===== config.mk =====
export PLATFORM = ihp-sg13g2
export DESIGN_NAME = alien_march_ctrl
export DESIGN_NICKNAME = d
export VERILOG_FILES = /design/src/rtl/alien_march_ctrl.sv
export SDC_FILE = /design/constraint.sdc
export NUM_CORES = 1
export LEC_CHECK = 0
export BUFFER_PORTS_ARGS = -buffer_cell sg13g2_buf_4
export CAP_MARGIN = 0
export CORE_MARGIN = 20
export CORE_UTILIZATION = 55
export CTS_BUF_LIST = sg13g2_buf_16
export CTS_CLUSTER_SIZE = 4
export DETAILED_ROUTE_END_ITERATION = 8
export PLACE_DENSITY = 0.91
export SLEW_MARGIN = 5
export SYNTH_ARGS = -nofsm -noshare
export SYNTH_HDL_FRONTEND = slang
export SYNTH_SLANG_ARGS = --single-unit

===== constraint.sdc =====
create_clock -name clk -period 1.7 [get_ports clk]
set_input_delay 0.085 -clock clk [delete_from_list [all_inputs] [get_ports clk]]
set_output_delay 0.085 -clock clk [all_outputs]
set_load 0.01 [all_outputs]

===== src/rtl/alien_march_ctrl.sv =====
// Fleet march timing and position for the alien wave: paces step_en, applies moves, tracks kills.
// Latency: step_en is combinational from state and tick count; a move lands two edges after its step_en.
// Backpressure: none; pause freezes the tick count, and start overrides everything else.
//
// Ports:
//   clk, reset (async, active-low)  - clock and reset
//   start, pause, alien_killed      - wave control: start/restart pulse, freeze level, kill pulse
//   motion[2:0]                     - one-hot move from the motion FSM (100 right, 010 down, 001 left)
//   step_en                         - one-cycle step request to the motion FSM
//   can_left, can_right             - next horizontal step would stay inside the playfield
//   fleet_x, fleet_y                - fleet top-left position
//   alive_cnt                       - aliens remaining
//   wave_clear, invaded             - end-of-wave status levels, held until start
module alien_march_ctrl #(
  parameter int          NUM_ALIENS  = 55,
  parameter logic [15:0] BASE_PERIOD = 16'd50000,
  parameter logic [15:0] MIN_PERIOD  = 16'd2000,
  parameter logic [15:0] PERIOD_DEC  = 16'd800,
  parameter int          X_MIN       = 0,
  parameter int          X_MAX       = 639,
  parameter int          FLEET_W     = 352,
  parameter int          FLEET_H     = 128,
  parameter int          STEP_X      = 8,
  parameter int          STEP_Y      = 16,
  parameter int          X_START     = 16,
  parameter int          Y_START     = 32,
  parameter int          Y_INVADE    = 416
) (
  input  logic       clk,
  input  logic       reset,
  input  logic       start,
  input  logic       pause,
  input  logic       alien_killed,
  input  logic [2:0] motion,
  output logic       step_en,
  output logic       can_left,
  output logic       can_right,
  output logic [9:0] fleet_x,
  output logic [9:0] fleet_y,
  output logic [5:0] alive_cnt,
  output logic       wave_clear,
  output logic       invaded
);

  typedef enum logic [2:0] {
    S_IDLE,
    S_RUN,
    S_PAUSED,
    S_CLEAR,
    S_INVADED
  } state_t;

  state_t      r_state;
  logic [15:0] r_tick;
  logic [15:0] r_period;
  logic        r_move_apply;
  logic [9:0]  r_fleet_x;
  logic [9:0]  r_fleet_y;
  logic [5:0]  r_alive;
  logic        r_wave_clear;
  logic        r_invaded;

  logic        w_step_en;
  logic        w_kill_ok;
  logic        w_invade_hit;
  logic [15:0] w_period_dec;

  // tick+1 >= period avoids the underflow of period-1 at 17 bits.
  assign w_step_en = (r_state == S_RUN) &&
                     (({1'b0, r_tick} + 17'd1) >= {1'b0, r_period});

  // Boundary checks at 11 bits so fleet_x plus the box width cannot wrap.
  assign can_right = (({1'b0, r_fleet_x} + 11'(FLEET_W + STEP_X - 1)) <= 11'(X_MAX));
  assign can_left  = ({1'b0, r_fleet_x} >= 11'(X_MIN + STEP_X));

  // Invasion is judged on the row the fleet is moving down from.
  assign w_invade_hit = (({1'b0, r_fleet_y} + 11'(FLEET_H)) >= 11'(Y_INVADE));

  assign w_kill_ok = alien_killed && (r_state != S_IDLE) && (r_alive != 6'd0);

  // Saturating speed-up: never drop below MIN_PERIOD, never underflow.
  assign w_period_dec = ({1'b0, r_period} >= ({1'b0, MIN_PERIOD} + {1'b0, PERIOD_DEC}))
                        ? (r_period - PERIOD_DEC) : MIN_PERIOD;

  always_ff @(posedge clk or negedge reset) begin
    if (!reset) begin
      r_state      <= S_IDLE;
      r_tick       <= 16'd0;
      r_period     <= BASE_PERIOD;
      r_move_apply <= 1'b0;
      r_fleet_x    <= 10'(X_START);
      r_fleet_y    <= 10'(Y_START);
      r_alive      <= 6'(NUM_ALIENS);
      r_wave_clear <= 1'b0;
      r_invaded    <= 1'b0;
    end else if (start) begin
      // A restart also drops any move still pending from the previous wave.
      r_state      <= S_RUN;
      r_tick       <= 16'd0;
      r_period     <= BASE_PERIOD;
      r_move_apply <= 1'b0;
      r_fleet_x    <= 10'(X_START);
      r_fleet_y    <= 10'(Y_START);
      r_alive      <= 6'(NUM_ALIENS);
      r_wave_clear <= 1'b0;
      r_invaded    <= 1'b0;
    end else begin
      r_move_apply <= w_step_en;

      case (r_state)
        S_RUN: begin
          r_tick <= w_step_en ? 16'd0 : (r_tick + 16'd1);
          if (pause) r_state <= S_PAUSED;
        end
        S_PAUSED: begin
          if (!pause) r_state <= S_RUN;
        end
        default: ;
      endcase

      // A step granted in the cycle the last alien died is dropped once CLEAR is entered.
      if (r_move_apply && (r_state != S_CLEAR)) begin
        case (motion)
          3'b100: r_fleet_x <= r_fleet_x + 10'(STEP_X);
          3'b001: r_fleet_x <= r_fleet_x - 10'(STEP_X);
          3'b010: begin
            r_fleet_y <= r_fleet_y + 10'(STEP_Y);
            if (w_invade_hit) begin
              r_state   <= S_INVADED;
              r_invaded <= 1'b1;
            end
          end
          default: ;
        endcase
      end

      // Kill is handled last so that clearing the wave wins over any other transition.
      if (w_kill_ok) begin
        r_alive  <= r_alive - 6'd1;
        r_period <= w_period_dec;
        if (r_alive == 6'd1) begin
          r_state      <= S_CLEAR;
          r_wave_clear <= 1'b1;
        end
      end
    end
  end

  assign step_en    = w_step_en;
  assign fleet_x    = r_fleet_x;
  assign fleet_y    = r_fleet_y;
  assign alive_cnt  = r_alive;
  assign wave_clear = r_wave_clear;
  assign invaded    = r_invaded;

endmodule

[Yosys cells after proc, flatten, opt, wreduce, memory -nomap -nowiden]
Cells that the tools add are included.
Word-level totals
  bits in registers: 64
  bits of input ports: 8
  output and inout bits: 31
  logic and storage cells: 78
Cells by class
  $add $sub $neg: 9
  magnitude comparators: 5
  equality and inequality tests: 7
  mux-type cells: 31
  reduce and logical (&&, ||, !) cells: 17
Operators by type and width (count)
  two-way mux 16 bit: 6
  two-way mux 10 bit: 5
  two-way mux 3 bit: 8
  case mux 10 bit (2 select lines): 1
  adder 16 x 1 -> 17 bit (second input constant): 1
  >= comparator 17 x 16 -> 1 bit: 1
  adder 16 x 1 -> 16 bit (second input constant): 1
  >= comparator 16 x 12 -> 1 bit (second input constant): 1
  subtractor 16 x 10 -> 16 bit (second input constant): 1
  two-way mux 6 bit: 2
  nonzero test 2 bit: 6
  adder 10 x 8 -> 11 bit (second input constant): 1
  adder 10 x 9 -> 11 bit (second input constant): 1
  >= comparator 11 x 9 -> 1 bit (second input constant): 1
  <= comparator 11 x 10 -> 1 bit (second input constant): 1
  adder 10 x 4 -> 10 bit (second input constant): 1
  adder 10 x 5 -> 10 bit (second input constant): 1
  >= comparator 10 x 4 -> 1 bit (second input constant): 1
  subtractor 10 x 4 -> 10 bit (second input constant): 1
  two-way mux 1 bit: 8
  == test 3 x 1 -> 1 bit (second input constant): 2
  == test 3 x 2 -> 1 bit (second input constant): 2
  == test 6 x 1 -> 1 bit (second input constant): 1
  case mux 3 bit (2 select lines): 1
  8 further kinds: 14

[Logic depth before layout (Yosys ltp)]
Gate-level depths: netlist of run 1.
  depth after elaboration: 8
  mapped depth: 13
  gate-level depth less buffers: 8

[Least setup slack after synthesis of run 1]
OpenSTA, ideal clock, no wires.
  path kind: register -> register
  start: reg r_tick[6]
  end: reg r_tick[12]
  setup time: 0.127 ns
  arrival: 1.719 ns
  required time: 1.573 ns
  setup slack: -0.146 ns
  stages on the path, launching flop included: 13
  buffers on the path: 4
  period minus slack after synthesis: 1.846 ns
  path through: dfrbpq_1 buf_16 nand4_1 buf_2 nor4_2 mux2_1 a221oi_1 o21ai_1 buf_2 nor4_2 buf_8 o21ai_1 o21ai_1
Between the ends
  longest elaborated chain between the ends: 6
  elaborated cells between the ends (all ways): 7
  those cells by class: add/sub: 2; order compare: 1; mux: 3; reduce/logical: 1
Ends and longest elaborated chain
  from (decl): line 54  | logic [15:0] r_tick;
  from (signal assigned): line 112  | r_tick <= w_step_en ? 16'd0 : (r_tick + 16'd1);
  adder 16 x 1 -> 17 bit: line 70  | (({1'b0, r_tick} + 17'd1) >= {1'b0, r_period});
  >= comparator 17 x 16 -> 1 bit: line 70
  logical AND 1 bit: line 69  | assign w_step_en = (r_state == S_RUN) &&
  two-way mux 16 bit *: line 112
  two-way mux 16 bit *: line 110  | case (r_state)
  two-way mux 16 bit *: line 96  | end else if (start) begin
Mark *: on every way between the ends. The rest lies on a longest branch, timed or not. The select of a mux whose other input is x is not followed.
A chain may end at the register's enable or synchronous reset.

[Worst setup path after layout of run 1]
  start: reg r_tick[0]
  end: reg r_tick[0]
The elaborated chain is that of the path after synthesis.

==> summary.md, run 1 <==
| Metric | Value |
|---|---|
| Status | `complete, but fails checks` |
| Failing checks | `negative setup slack` |
| Seq cells post-synth | `53` |
| R2R Setup Slk | `-0.25 ns` |
| Avg WL per Cell | `30.87 um` |
| Critical Path Slowest Stage Cell | `dfrbpq_2` |
| Biggest area consumer among synthesized cells | `dfrbpq_1` |
| Layout Utilization | `0.6788` |
| Worst Skew | `0.002724 ns` |
| Final worst path period need | `1.955 ns` |
| Power Total | `3326 uW` |
| Worst-skew pair later-pin latency | `0.16 ns` |
| Crit path DAT | `1.97 ns` |
| Critical Path Start | `r_tick[0]` |
| Maximum VDD drop | `0.003850 V` |
| Bufs and invs on worst path | `3` |
| Total GRT Usage | `0.09984` |
| Via-to-Cell Ratio | `7.502` |
| Max clock buf depth | `2` |
| Most frequent CP cell | `a221oi_1` |
| Crit path max-delay family | `compound AO/OA/AOI/OAI gates` |
| Peak Freq | `511.6 MHz` |
| DR iter-0 viols | `598` |
| Final hold vios | `0` |
| Slew @ Worst Pin | `0.3447 ns` |
| Clk pin slew, worst setup/hold paths | `0.02 ns` |
| Initial antenna violation count | `0` |
| CP Class | `reg -> reg` |
| Synthesized area per cell | `13.97 sq um` |
| Crit path max fanout | `5` |
| Input/output buffers | `31` |
| Cells along the critical path | `nand4_1 -> buf_4 -> nor4_2 -> mux2_1 -> a221oi_1 -> a221oi_1 -> buf_2 -> nor2_2 -> buf_1 -> o21ai_1 -> a21oi_1` |
| Most area-consuming cells after synthesis | `dfrbpq_1 (37%), o21ai_1 (8.3%), nor2_1 (6.6%)` |
| Max_slew headroom | `0.8625` |
| Max-fanout violation count | `0` |
| Slowest Stage Delay on Critical Path | `0.20 ns` |
| Yosys cell types | `38` |
| Routed Antenna Nets | `0` |
| Num CTS Buffers | `9` |
| Reg-to-Reg Start | `r_tick[0]` |
| Ant diodes | `0` |
| YS warnings | `1` |
| Sequential area share after synthesis | `0.3653` |
| Reg-to-Reg End | `r_tick[0]` |
| Worst slack, placed | `-0.1694 ns` |
| CP Capture Point | `r_tick[0]` |
| Tap cells | `0` |
| Setup ws final | `-0.2548 ns` |
| Reg2reg path depth | `11` |
| WP data required | `1.72 ns` |
| GP Congestion | `0.5187` |
| RSZ-0062 raised after global routing | `yes` |
| Pwr dens | `394.5 nW/um^2` |
| Via Count | `4666` |
| Max_cap viols | `0` |
| Die area | `23620 sq um` |
| First-pass GRT wire length | `27590 um` |
| Global route overflow | `0` |
| CTS tree | `done` |
| Min-delay worst type | `in -> reg` |
| Metal2 WL | `8863 um` |
| DR DRC count | `0` |
| Metal3 WL | `7111 um` |
| Die Y | `153.7 um` |
| Share of cells above drive strength 1 | `0.1576` |
| Crit end category | `register` |
| First-pass detailed-route iteration total | `5` |
| Pins over their slew limit | `0` |
| CP Depth | `11` |
| Startpoint class of the critical path | `register` |
| WL final | `19200 um` |
| Die W | `153.7 um` |
| Metal4 wire length | `3140 um` |
| Rows | `29` |
| Endpoints failing setup | `18` |
| Root buf cell | `buf_16` |
| Vias in the first global route | `4083` |
| Leakage power | `0.3213 uW` |
| Core footprint | `12420 sq um` |
| Final nets | `629` |
| Worst Hold Depth | `2` |
| Dominant synthesized flop cell | `dfrbpq_1` |
| Post-Syn Area | `7109 sq um` |
| IO Pins | `39` |
| Share of the synthesized area in the top cell type | `0.3653` |
| Post-synthesis cell count | `509` |
| H-tree depth | `3` |
| Largest net degree at the start of global routing | `9` |
| P&R area growth vs syn | `18.58%` |
| Starting Density | `0.5725` |
| Period Utilization, post-route | `1.150` |
| Commonest cells in the netlist | `nor2_1 (65), o21ai_1 (65), dfrbpq_1 (53)` |
| DP HPWL | `12190 um` |
| Clk sink count | `53` |
power by group:
group | total, uW | switching [uW] | internal [uW]
Clock | 1160 | 382 | 775
Sequential | 1800 | 46.0 | 1750
Combinational | 369 | 240 | 128
layout by cell type, fill, tap and decap left out, drive strengths merged, types with 16 or more instances in the layout:
| master | count |
|---|---|
| o21ai | 65 |
| buf | 157 |
| nor3 | 18 |
| dfrbpq | 53 |
| inv | 34 |
| a21oi | 24 |
| nand2 | 35 |
| and2 | 16 |
| a221oi | 18 |
| xnor2 | 16 |
| nor2 | 68 |
| nor2b | 16 |
final cells by class:
type                            instances  area, sq um
Clock buffer                            9        408.2
Clock inverter                          3        16.33
Fill cell                             515         3988
Inverter                               31        174.2
Multi-Input combinational cell        371         3714
Sequential cell                        53         2611
Tie cell                                7        50.80
Timing Repair Buffer                  148         1455
per-layer routing:
layer   global-route usage  vias to the layer above  part of all wire
Metal1                   -                     2007                 -
Metal2              0.2792                     2128              0.46
Metal3              0.1294                      517              0.37
Metal4             0.01107                       14              0.16
Metal5                   0                        -            0.0044
flip-flops by register name (all words and copies together) (netlist names):
signal	flops
invaded	1
fleet_y	6
alive_cnt	6
fleet_x	7
r_period	12
r_tick	16
wave_clear	1
r_state	3
r_move_apply	1
worst register-to-register path: cells and delay by family (launching register included):
| kind | cells | stage delay, ns |
|---|---|---|
| buffers and inverters | 3 | 0.41 |
| AO/OA/AOI/OAI | 4 | 0.56 |
| multiplexers | 1 | 0.20 |
| flip-flops | 1 | 0.20 |
| AND/OR/NAND/NOR | 3 | 0.42 |
logic make-up after synthesis:
group                     after synthesis  synth area share
other                                   1          0.001021
DFF                                    53            0.3653
buffers and inverters                  84            0.1233
and+or+nand+nor                       223            0.2815
AOI/OAI and AO/OA                     123            0.1758
muxes                                   4           0.01021
xor gates and xnor gates               21           0.04288
worst min-delay path by stage:
stage	from	slack, ns	end
4_1_cts	start	0.08	r_tick[13]
3_3_place_gp	start	0.25	r_tick[1]
6_report	start	0.1	r_tick[1]
2_1_floorplan	reset	0.18	alive_cnt[0]
5_1_grt	start	0.08	r_tick[13]
3_5_place_dp	start	0.25	r_tick[13]
metrics by stage:
step | TNS (ns) | cells | hold slack [ns] | area [sq um]
after floorplan | -0.4913 | 515 | 0.1820 | 7161
after global placement | -0.09530 | 584 | 0.2494 | 7604
after detailed placement | -1.817 | 584 | 0.2521 | 7604
after CTS | -2.292 | 607 | 0.07750 | 8174
after global routing | -5.480 | 622 | 0.08123 | 8430
final | -3.918 | 622 | 0.09592 | 8430
repair_timing:
action / CTS / global route
setup endpoints to repair: 18 / 19
hold buffers: 0 / 0
pin swaps: 20 / 18
setup buffers: 11 / 15
resized for setup: 14 / 21
(Power assumes the default switching activity.)
==> run 2: changes to the inputs <==
--- a/config.mk
+++ b/config.mk
@@ -7,8 +7,10 @@
 export LEC_CHECK = 0
 export BUFFER_PORTS_ARGS = -buffer_cell sg13g2_buf_4
 export CAP_MARGIN = 0
+export CELL_PAD_IN_SITES_DETAIL_PLACEMENT = 0
+export CELL_PAD_IN_SITES_GLOBAL_PLACEMENT = 1
 export CORE_MARGIN = 20
-export CORE_UTILIZATION = 55
+export CORE_UTILIZATION = 43
 export CTS_BUF_LIST = sg13g2_buf_16
 export CTS_CLUSTER_SIZE = 4
 export DETAILED_ROUTE_END_ITERATION = 8
==> run 2 against run 1 <==
Net effect:
- clock skew grew 0.0010 ns
- critical endpoint is now r_tick[9]
- highest routed layer unchanged
- sequential share of layout area is essentially flat
- worst hold slack lost 0.011 ns
- power shrank 2.0%
- critical path type unchanged
- the flow still finishes with violations (negative setup slack)
==> summary.md, run 2 (synthesis gave the netlist of run 1 again) <==
| Metric | Value |
|---|---|
| Status | `complete, but fails checks` |
| Failing checks | `negative setup slack` |
| Hold Startpoint | `start` |
| Post-route non-filler standard cell count | `628 (+0.96%)` |
| Clk sink count | `53 (unchanged)` |
| Cells along the critical path | `nand3_1 -> nor4_2 -> mux2_1 -> a221oi_1 -> buf_1 -> a221oi_1 -> buf_2 -> buf_1 -> o21ai_1 -> o21ai_1 -> a21oi_1` |
| Root buf cell | `buf_16` |
| H-tree depth | `3 (unchanged)` |
| Vias in the first global route | `3954 (-3.2%)` |
| Leading cell type in the layout, fill and taps excluded | `buf_1` |
| Via Count | `4069 (-13%)` |
| Crit path DAT | `2.02 ns (+0.05 ns)` |
| Via-to-Cell Ratio | `6.479 (-14%)` |
| R2R Setup Slk | `-0.28 ns (-0.03 ns)` |
| DP HPWL | `11630 um (-4.6%)` |
| Bufs and invs on worst path | `3 (unchanged)` |
| Peak Freq | `503.8 MHz (-1.5%)` |
| GP Congestion | `0.5119 (-1.3%)` |
| Critical Path Slowest Stage Cell | `nor4_2` |
| CTS Hold Bufs | `0 (unchanged)` |
| DR DRC count | `0 (unchanged)` |
| Slew @ Worst Pin | `0.3036 ns (-0.04101 ns)` |
| Max_cap viols | `0 (unchanged)` |
| Max-fanout violation count | `0 (unchanged)` |
| Die W | `168.6 um (+9.7%)` |
| Max_slew headroom | `0.8789 (+0.01636)` |
| Initial antenna violation count | `0 (unchanged)` |
| Routed Antenna Nets | `0 (unchanged)` |
| Crit end category | `register` |
| Die Y | `168.6 um (+9.7%)` |
| IO Pins | `39 (unchanged)` |
| Max clock buf depth | `2 (unchanged)` |
| Num CTS Buffers | `9 (unchanged)` |
| RSZ-0062 raised after global routing | `yes` |
| Crit path max fanout | `5 (unchanged)` |
| Max reg flops | `16 (unchanged)` |
| Endpoints failing setup | `18 (unchanged)` |
| Min-delay worst type | `in -> reg` |
| Input/output buffers | `31 (unchanged)` |
| Core footprint | `15990 sq um (+29%)` |
| Worst Skew | `0.003750 ns (+0.001026 ns)` |
| Die area | `28420 sq um (+20%)` |
| Clk pin slew, worst setup/hold paths | `0.03 ns (about the same)` |
| P&R area growth vs syn | `18.73%` |
| DR iter-0 viols | `347 (-42%)` |
| Final hold vios | `0 (unchanged)` |
| Total GRT Usage | `0.07411 (-0.02573)` |
| Ant diodes | `0 (unchanged)` |
| Starting Density | `0.4447 (-0.1278)` |
| Hold Path Sink | `r_tick[0]` |
| First-pass detailed-route iteration total | `5 (unchanged)` |
| CTS tree | `done` |
| WL final | `15470 um (-19%)` |
| Global route overflow | `0 (unchanged)` |
| Largest net degree at the start of global routing | `9 (unchanged)` |
| Maximum VDD drop | `0.004377 V (+14%)` |
| Pins over their slew limit | `0 (unchanged)` |
| Tap cells | `0 (unchanged)` |
| Reg2reg path depth | `11 (unchanged)` |
| Pwr dens | `386.3 nW/um^2 (-2.1%)` |
| TNS Setup | `-3.934 ns (-0.01551 ns)` |
| Worst-skew pair later-pin latency | `0.17 ns (about the same)` |
| Layout Utilization | `0.5280 (-0.1509)` |
| Largest reg by FF count | `r_tick` |
| Most frequent cells in the layout | `buf_1 (100), o21ai_1 (65), nor2_1 (64)` |
| Placed Instances | `594 (+1.7%)` |
| Final worst path period need | `1.985 ns (+0.03003 ns)` |
| Reg-to-Reg End | `r_tick[9]` |
| Power Total | `3261 uW (-2.0%)` |
| Rows | `33 (+14%)` |
| Period Utilization, post-route | `1.168 (+0.01767)` |
| Multi-input gate area | `3681 sq um (-0.88%)` |
| Leakage power | `0.5198 uW (+62%)` |
| Reg-to-Reg Start | `r_tick[8]` |
| Slowest Stage Delay on Critical Path | `0.24 ns (+0.04 ns)` |
| WP data required | `1.74 ns (+0.02 ns)` |
| Fill cell count | `922 (+79%)` |
| Startpoint class of the critical path | `register` |
| Share of cells above drive strength 1 | `0.1465 (-0.01106)` |
| Worst slack, placed | `-0.3524 ns (-0.1830 ns)` |
| Final nets | `635 (+0.95%)` |
| Setup ws final | `-0.2848 ns (-0.03003 ns)` |
| CP Class | `reg -> reg` |
| Avg WL per Cell | `24.64 um (-20%)` |
| First-pass GRT wire length | `24670 um (-11%)` |
| Crit path max-delay family | `compound AO/OA/AOI/OAI gates` |
| Register area | `2613 sq um (about the same)` |
| Worst Hold Depth | `2 (unchanged)` |
run 2: cell types whose count changed in the layout (fill, tap and decap cells not counted), moves of 2 or more:
cell / before / now
buf_1: 92 / 100
nor4_1: 5 / 7
buf_2: 13 / 10
nor4_2: 8 / 6
run 2: timing repair:
item / CTS / global route
endpoints found under the hold margin: 0 / 0
setup buffers: 16 / 8
resized for setup: 16 / 14
endpoints found under the setup margin: 18 / 18
pin swaps: 18 / 19
run 2: area by class of cell:
class	instances	share of cell area
Inverter	31	0.02021
Timing Repair Buffer	154	0.1778
Sequential cell	53	0.3095
Clock buffer	9	0.04837
Tie cell	7	0.006019
Multi-Input combinational cell	371	0.4362
Clock inverter	3	0.001935
run 2: where the power goes:
group	internal, uW	total (uW)	switching [uW]
sequential	1750	1790	38.2
clock	775	1150	374
combinational	116	320	203
run 2: how the worst max path moves through the flow:
stage	startpoint	endpoint	slack (ns)	cells past startpoint
after floorplan	r_tick[0]	r_tick[12]	-0.05	12
after global placement	r_tick[8]	r_tick[2]	-0.20	9
after detailed placement	r_tick[2]	r_tick[11]	-0.35	12
after CTS	r_tick[7]	r_tick[9]	-0.23	12
after global routing	r_tick[6]	r_tick[9]	-0.38	12
final	r_tick[8]	r_tick[9]	-0.28	11
run 2: metrics by stage:
stage               cell area [sq um]  hold WS, ns
floorplan                        7161       0.1820
global placement                 7668       0.2491
detailed placement               7682       0.2532
CTS                              8314      0.07256
global route                     8441      0.06995
finish                           8441      0.08540
run 2: per-layer routing:
| layer | wire length (um) | vias to the layer above | GRT usage |
|---|---|---|---|
| Metal4 | 1089 | 2 | 0.003547 |
| Metal2 | 8046 | 1849 | 0.1964 |
| Metal3 | 6326 | 200 | 0.1079 |
| Metal1 | - | 2018 | - |
| Metal5 | 11 | - | 0 |
==> run 3: changes to the inputs <==
--- a/config.mk
+++ b/config.mk
@@ -10,11 +10,11 @@
 export CELL_PAD_IN_SITES_DETAIL_PLACEMENT = 0
 export CELL_PAD_IN_SITES_GLOBAL_PLACEMENT = 1
 export CORE_MARGIN = 20
-export CORE_UTILIZATION = 43
+export CORE_UTILIZATION = 51
 export CTS_BUF_LIST = sg13g2_buf_16
 export CTS_CLUSTER_SIZE = 4
 export DETAILED_ROUTE_END_ITERATION = 8
-export PLACE_DENSITY = 0.91
+export PLACE_DENSITY = 0.95
 export SLEW_MARGIN = 5
 export SYNTH_ARGS = -nofsm -noshare
 export SYNTH_HDL_FRONTEND = slang
==> constraint.sdc (replaced) <==
create_clock -name clk -period 2.5 [get_ports clk]
set_input_delay 0.125 -clock clk [delete_from_list [all_inputs] [get_ports clk]]
set_output_delay 0.125 -clock clk [all_outputs]
set_load 0.01 [all_outputs]
==> run 3 against run 2 <==
Net effect:
- the run now ends clean
- design area shrank 9.4%
- die area decreased by 12%
- count of clock-buffer cells in the layout stayed put
- power down 33%
- sequential share of layout area rose by 3.0 points
- worst setup slack improved by 0.49 ns
- cell count decreased by 12%
- via count fell by 9.1%
- sequential power fell by 32%
- utilization up 4.6 points
- clock skew rose by 0.0017 ns
- critical path type is now reg -> out
- critical endpoint is now step_en
- largest cell class unchanged
==> summary.md, run 3 (synthesis gave the netlist of run 1 again) <==
| Metric | Value |
|---|---|
| Final worst path period need | `2.290 ns` |
| Clk pin slew, worst setup/hold paths | `0.02 ns (about the same)` |
| Die Y | `158.1 um (-6.2%)` |
| CTS Hold Bufs | `0 (unchanged)` |
| Pins over their slew limit | `0 (unchanged)` |
| Slew @ Worst Pin | `0.3544 ns (+0.05072 ns)` |
| Total GRT Usage | `0.07791 (+0.003804)` |
| Final hold vios | `0 (unchanged)` |
| Critical Path Slowest Stage Cell | `dfrbpq_1` |
| DP HPWL | `10580 um (-9.1%)` |
| Crit path max fanout | `8 (+3)` |
| Worst Skew | `0.005475 ns (+0.001725 ns)` |
| Setup Fix Bufs, Post-CTS | `0 (-16)` |
| IO Pins | `39 (unchanged)` |
| R2R Setup Slk | `0.23 ns (+0.51 ns)` |
| Via-to-Cell Ratio | `6.724 (+3.8%)` |
| Max_cap viols | `0 (unchanged)` |
| Final nets | `557 (-12%)` |
| Endpoints failing setup | `0 (-18)` |
| Min-delay worst type | `in -> reg` |
| Startpoint class of the critical path | `register` |
| Final instance area | `7650 sq um (-9.4%)` |
| Crit path DAT | `2.17 ns (+0.15 ns)` |
| Avg WL per Cell | `24.73 um (+0.36%)` |
| # resized after CTS | `0 (-16)` |
| GP Congestion | `0.5091 (-0.55%)` |
| Global route overflow | `0 (unchanged)` |
| Tap cells | `0 (unchanged)` |
| Max reg flops | `16 (unchanged)` |
| Num CTS Buffers | `9 (unchanged)` |
| H-tree depth | `3 (unchanged)` |
| Bufs and invs on worst path | `4 (+1)` |
| Crit path max-delay family | `simple AND/OR/NAND/NOR gates` |
| Hold Slack | `0.1093 ns (+0.02390 ns)` |
| Period Utilization, post-route | `0.9161` |
| Fill cell count | `740 (-20%)` |
| Peak Freq | `436.6 MHz` |
| DR DRC count | `0 (unchanged)` |
| Register area | `2596 sq um (-0.63%)` |
| Input/output buffers | `31 (unchanged)` |
| Max-fanout violation count | `0 (unchanged)` |
| Crit end category | `output port` |
| Max clock buf depth | `2 (unchanged)` |
| WL final | `13600 um (-12%)` |
| Status | `complete, no violations` |
| CP Class | `reg -> out` |
| First-pass GRT wire length | `22590 um (-8.4%)` |
| Max_slew headroom | `0.8587 (-0.02023)` |
| Ant diodes | `0 (unchanged)` |
| Root buf cell | `buf_16` |
| DR iter-0 viols | `278 (-20%)` |
| Largest reg by FF count | `r_tick` |
| Slowest Stage Delay on Critical Path | `0.25 ns (about the same)` |
| Pwr dens | `285.3 nW/um^2 (-26%)` |
| Share of cells above drive strength 1 | `0.09636 (-0.05013)` |
| Initial antenna violation count | `0 (unchanged)` |
| Core footprint | `13340 sq um (-17%)` |
| CTS tree | `done` |
| Most frequent CP cell | `buf_1` |
| Largest net degree at the start of global routing | `9 (unchanged)` |
| WP data required | `2.38 ns (+0.64 ns)` |
| Most frequent cells in the layout | `nor2_1 (65), o21ai_1 (65), dfrbpq_1 (53)` |
| Clk sink count | `53 (unchanged)` |
| P&R area growth vs syn | `7.606%` |
| Maximum VDD drop | `0.004032 V (-7.9%)` |
| First-pass detailed-route iteration total | `4 (-1)` |
| Leakage power | `0.3945 uW (-24%)` |
| Via Count | `3698 (-9.1%)` |
| Die area | `24980 sq um (-12%)` |
| Cells along the critical path | `nand4_1 -> buf_2 -> buf_1 -> nor4_2 -> mux2_1 -> a221oi_1 -> o21ai_1 -> buf_1 -> or3_2 -> a21oi_1 -> nor2_1 -> buf_4` |
| Routed Antenna Nets | `0 (unchanged)` |
| Multi-input gate area | `3629 sq um (-1.4%)` |
| Vias in the first global route | `3731 (-5.6%)` |
| Die W | `158.1 um (-6.2%)` |
| Starting Density | `0.5331 (+0.08839)` |
| Area after DPL | `7194 sq um (-6.4%)` |
| Rows | `30 (-9.1%)` |
| Worst-skew pair later-pin latency | `0.16 ns (about the same)` |
==> run 3: changes by cell type in the layout (fill, tap and decap cells not counted), sizes merged <==
cell,delta
buf,-78
==> run 3: final cells by class <==
| cell class | instances | share of cell area |
|---|---|---|
| multi-input combinational | 371 | 0.4744 |
| sequential | 53 | 0.3394 |
| timing repair buffer | 76 | 0.1018 |
| clock buffer | 9 | 0.05337 |
| inverter | 31 | 0.02230 |
| tie | 7 | 0.006641 |
| clock inverter | 3 | 0.002135 |
==> run 3: metrics by stage <==
stage          setup slack (ns)  cells  power [uW]  utilization    TNS (ns)
2_1_floorplan            0.6541    515        1389            -           0
6_report                 0.2098    550        2183       0.5736           0
3_5_place_dp             0.1828    534        1421       0.5395           0
4_1_cts                  0.1367    546        2190       0.5713           0
3_3_place_gp             0.3576    534        1413       0.5395           0
5_1_grt              -0.0001186    550        2252       0.5736  -0.0001186
==> run 3: routing by layer <==
metal	global-route usage	wire length, um	vias to the layer above	share of wire
Metal1	-	-	1859	-
Metal2	0.1996	6948	1723	0.51
Metal3	0.1208	6005	116	0.44
Metal4	0.0001855	647	0	0.048
Metal5	0	0	-	0
==> run 3: worst reg2reg max path: cells and delay by family, from the launching register on <==
family                 cells  stage delay, ns
AOI/OAI and AO/OA          4            0.53
buffers and inverters      3            0.47
DFF                        1            0.25
muxes                      1            0.21
and+or+nand+nor            3            0.69
==> run 3: report_power, final <==
group	internal (uW)	total [uW]	switching (uW)
registers	1190	1220	32.0
clock network	527	767	240
logic	69.2	193	124
total	1790	2180	396
==> run 3: final timing paths <==
| check | from | depth (start not counted) | end |
|---|---|---|---|
| max in group asynchronous | reset | 4 | r_tick[5] |
| hold reg to reg | r_tick[11] | 2 | r_tick[11] |
| setup reg to reg | r_tick[6] | 11 | r_tick[13] |
| hold / removal | start | 2 | r_tick[0] |
| setup / recovery | r_tick[6] | 12 | step_en |
| min in group asynchronous | reset | 1 | fleet_y[8] |
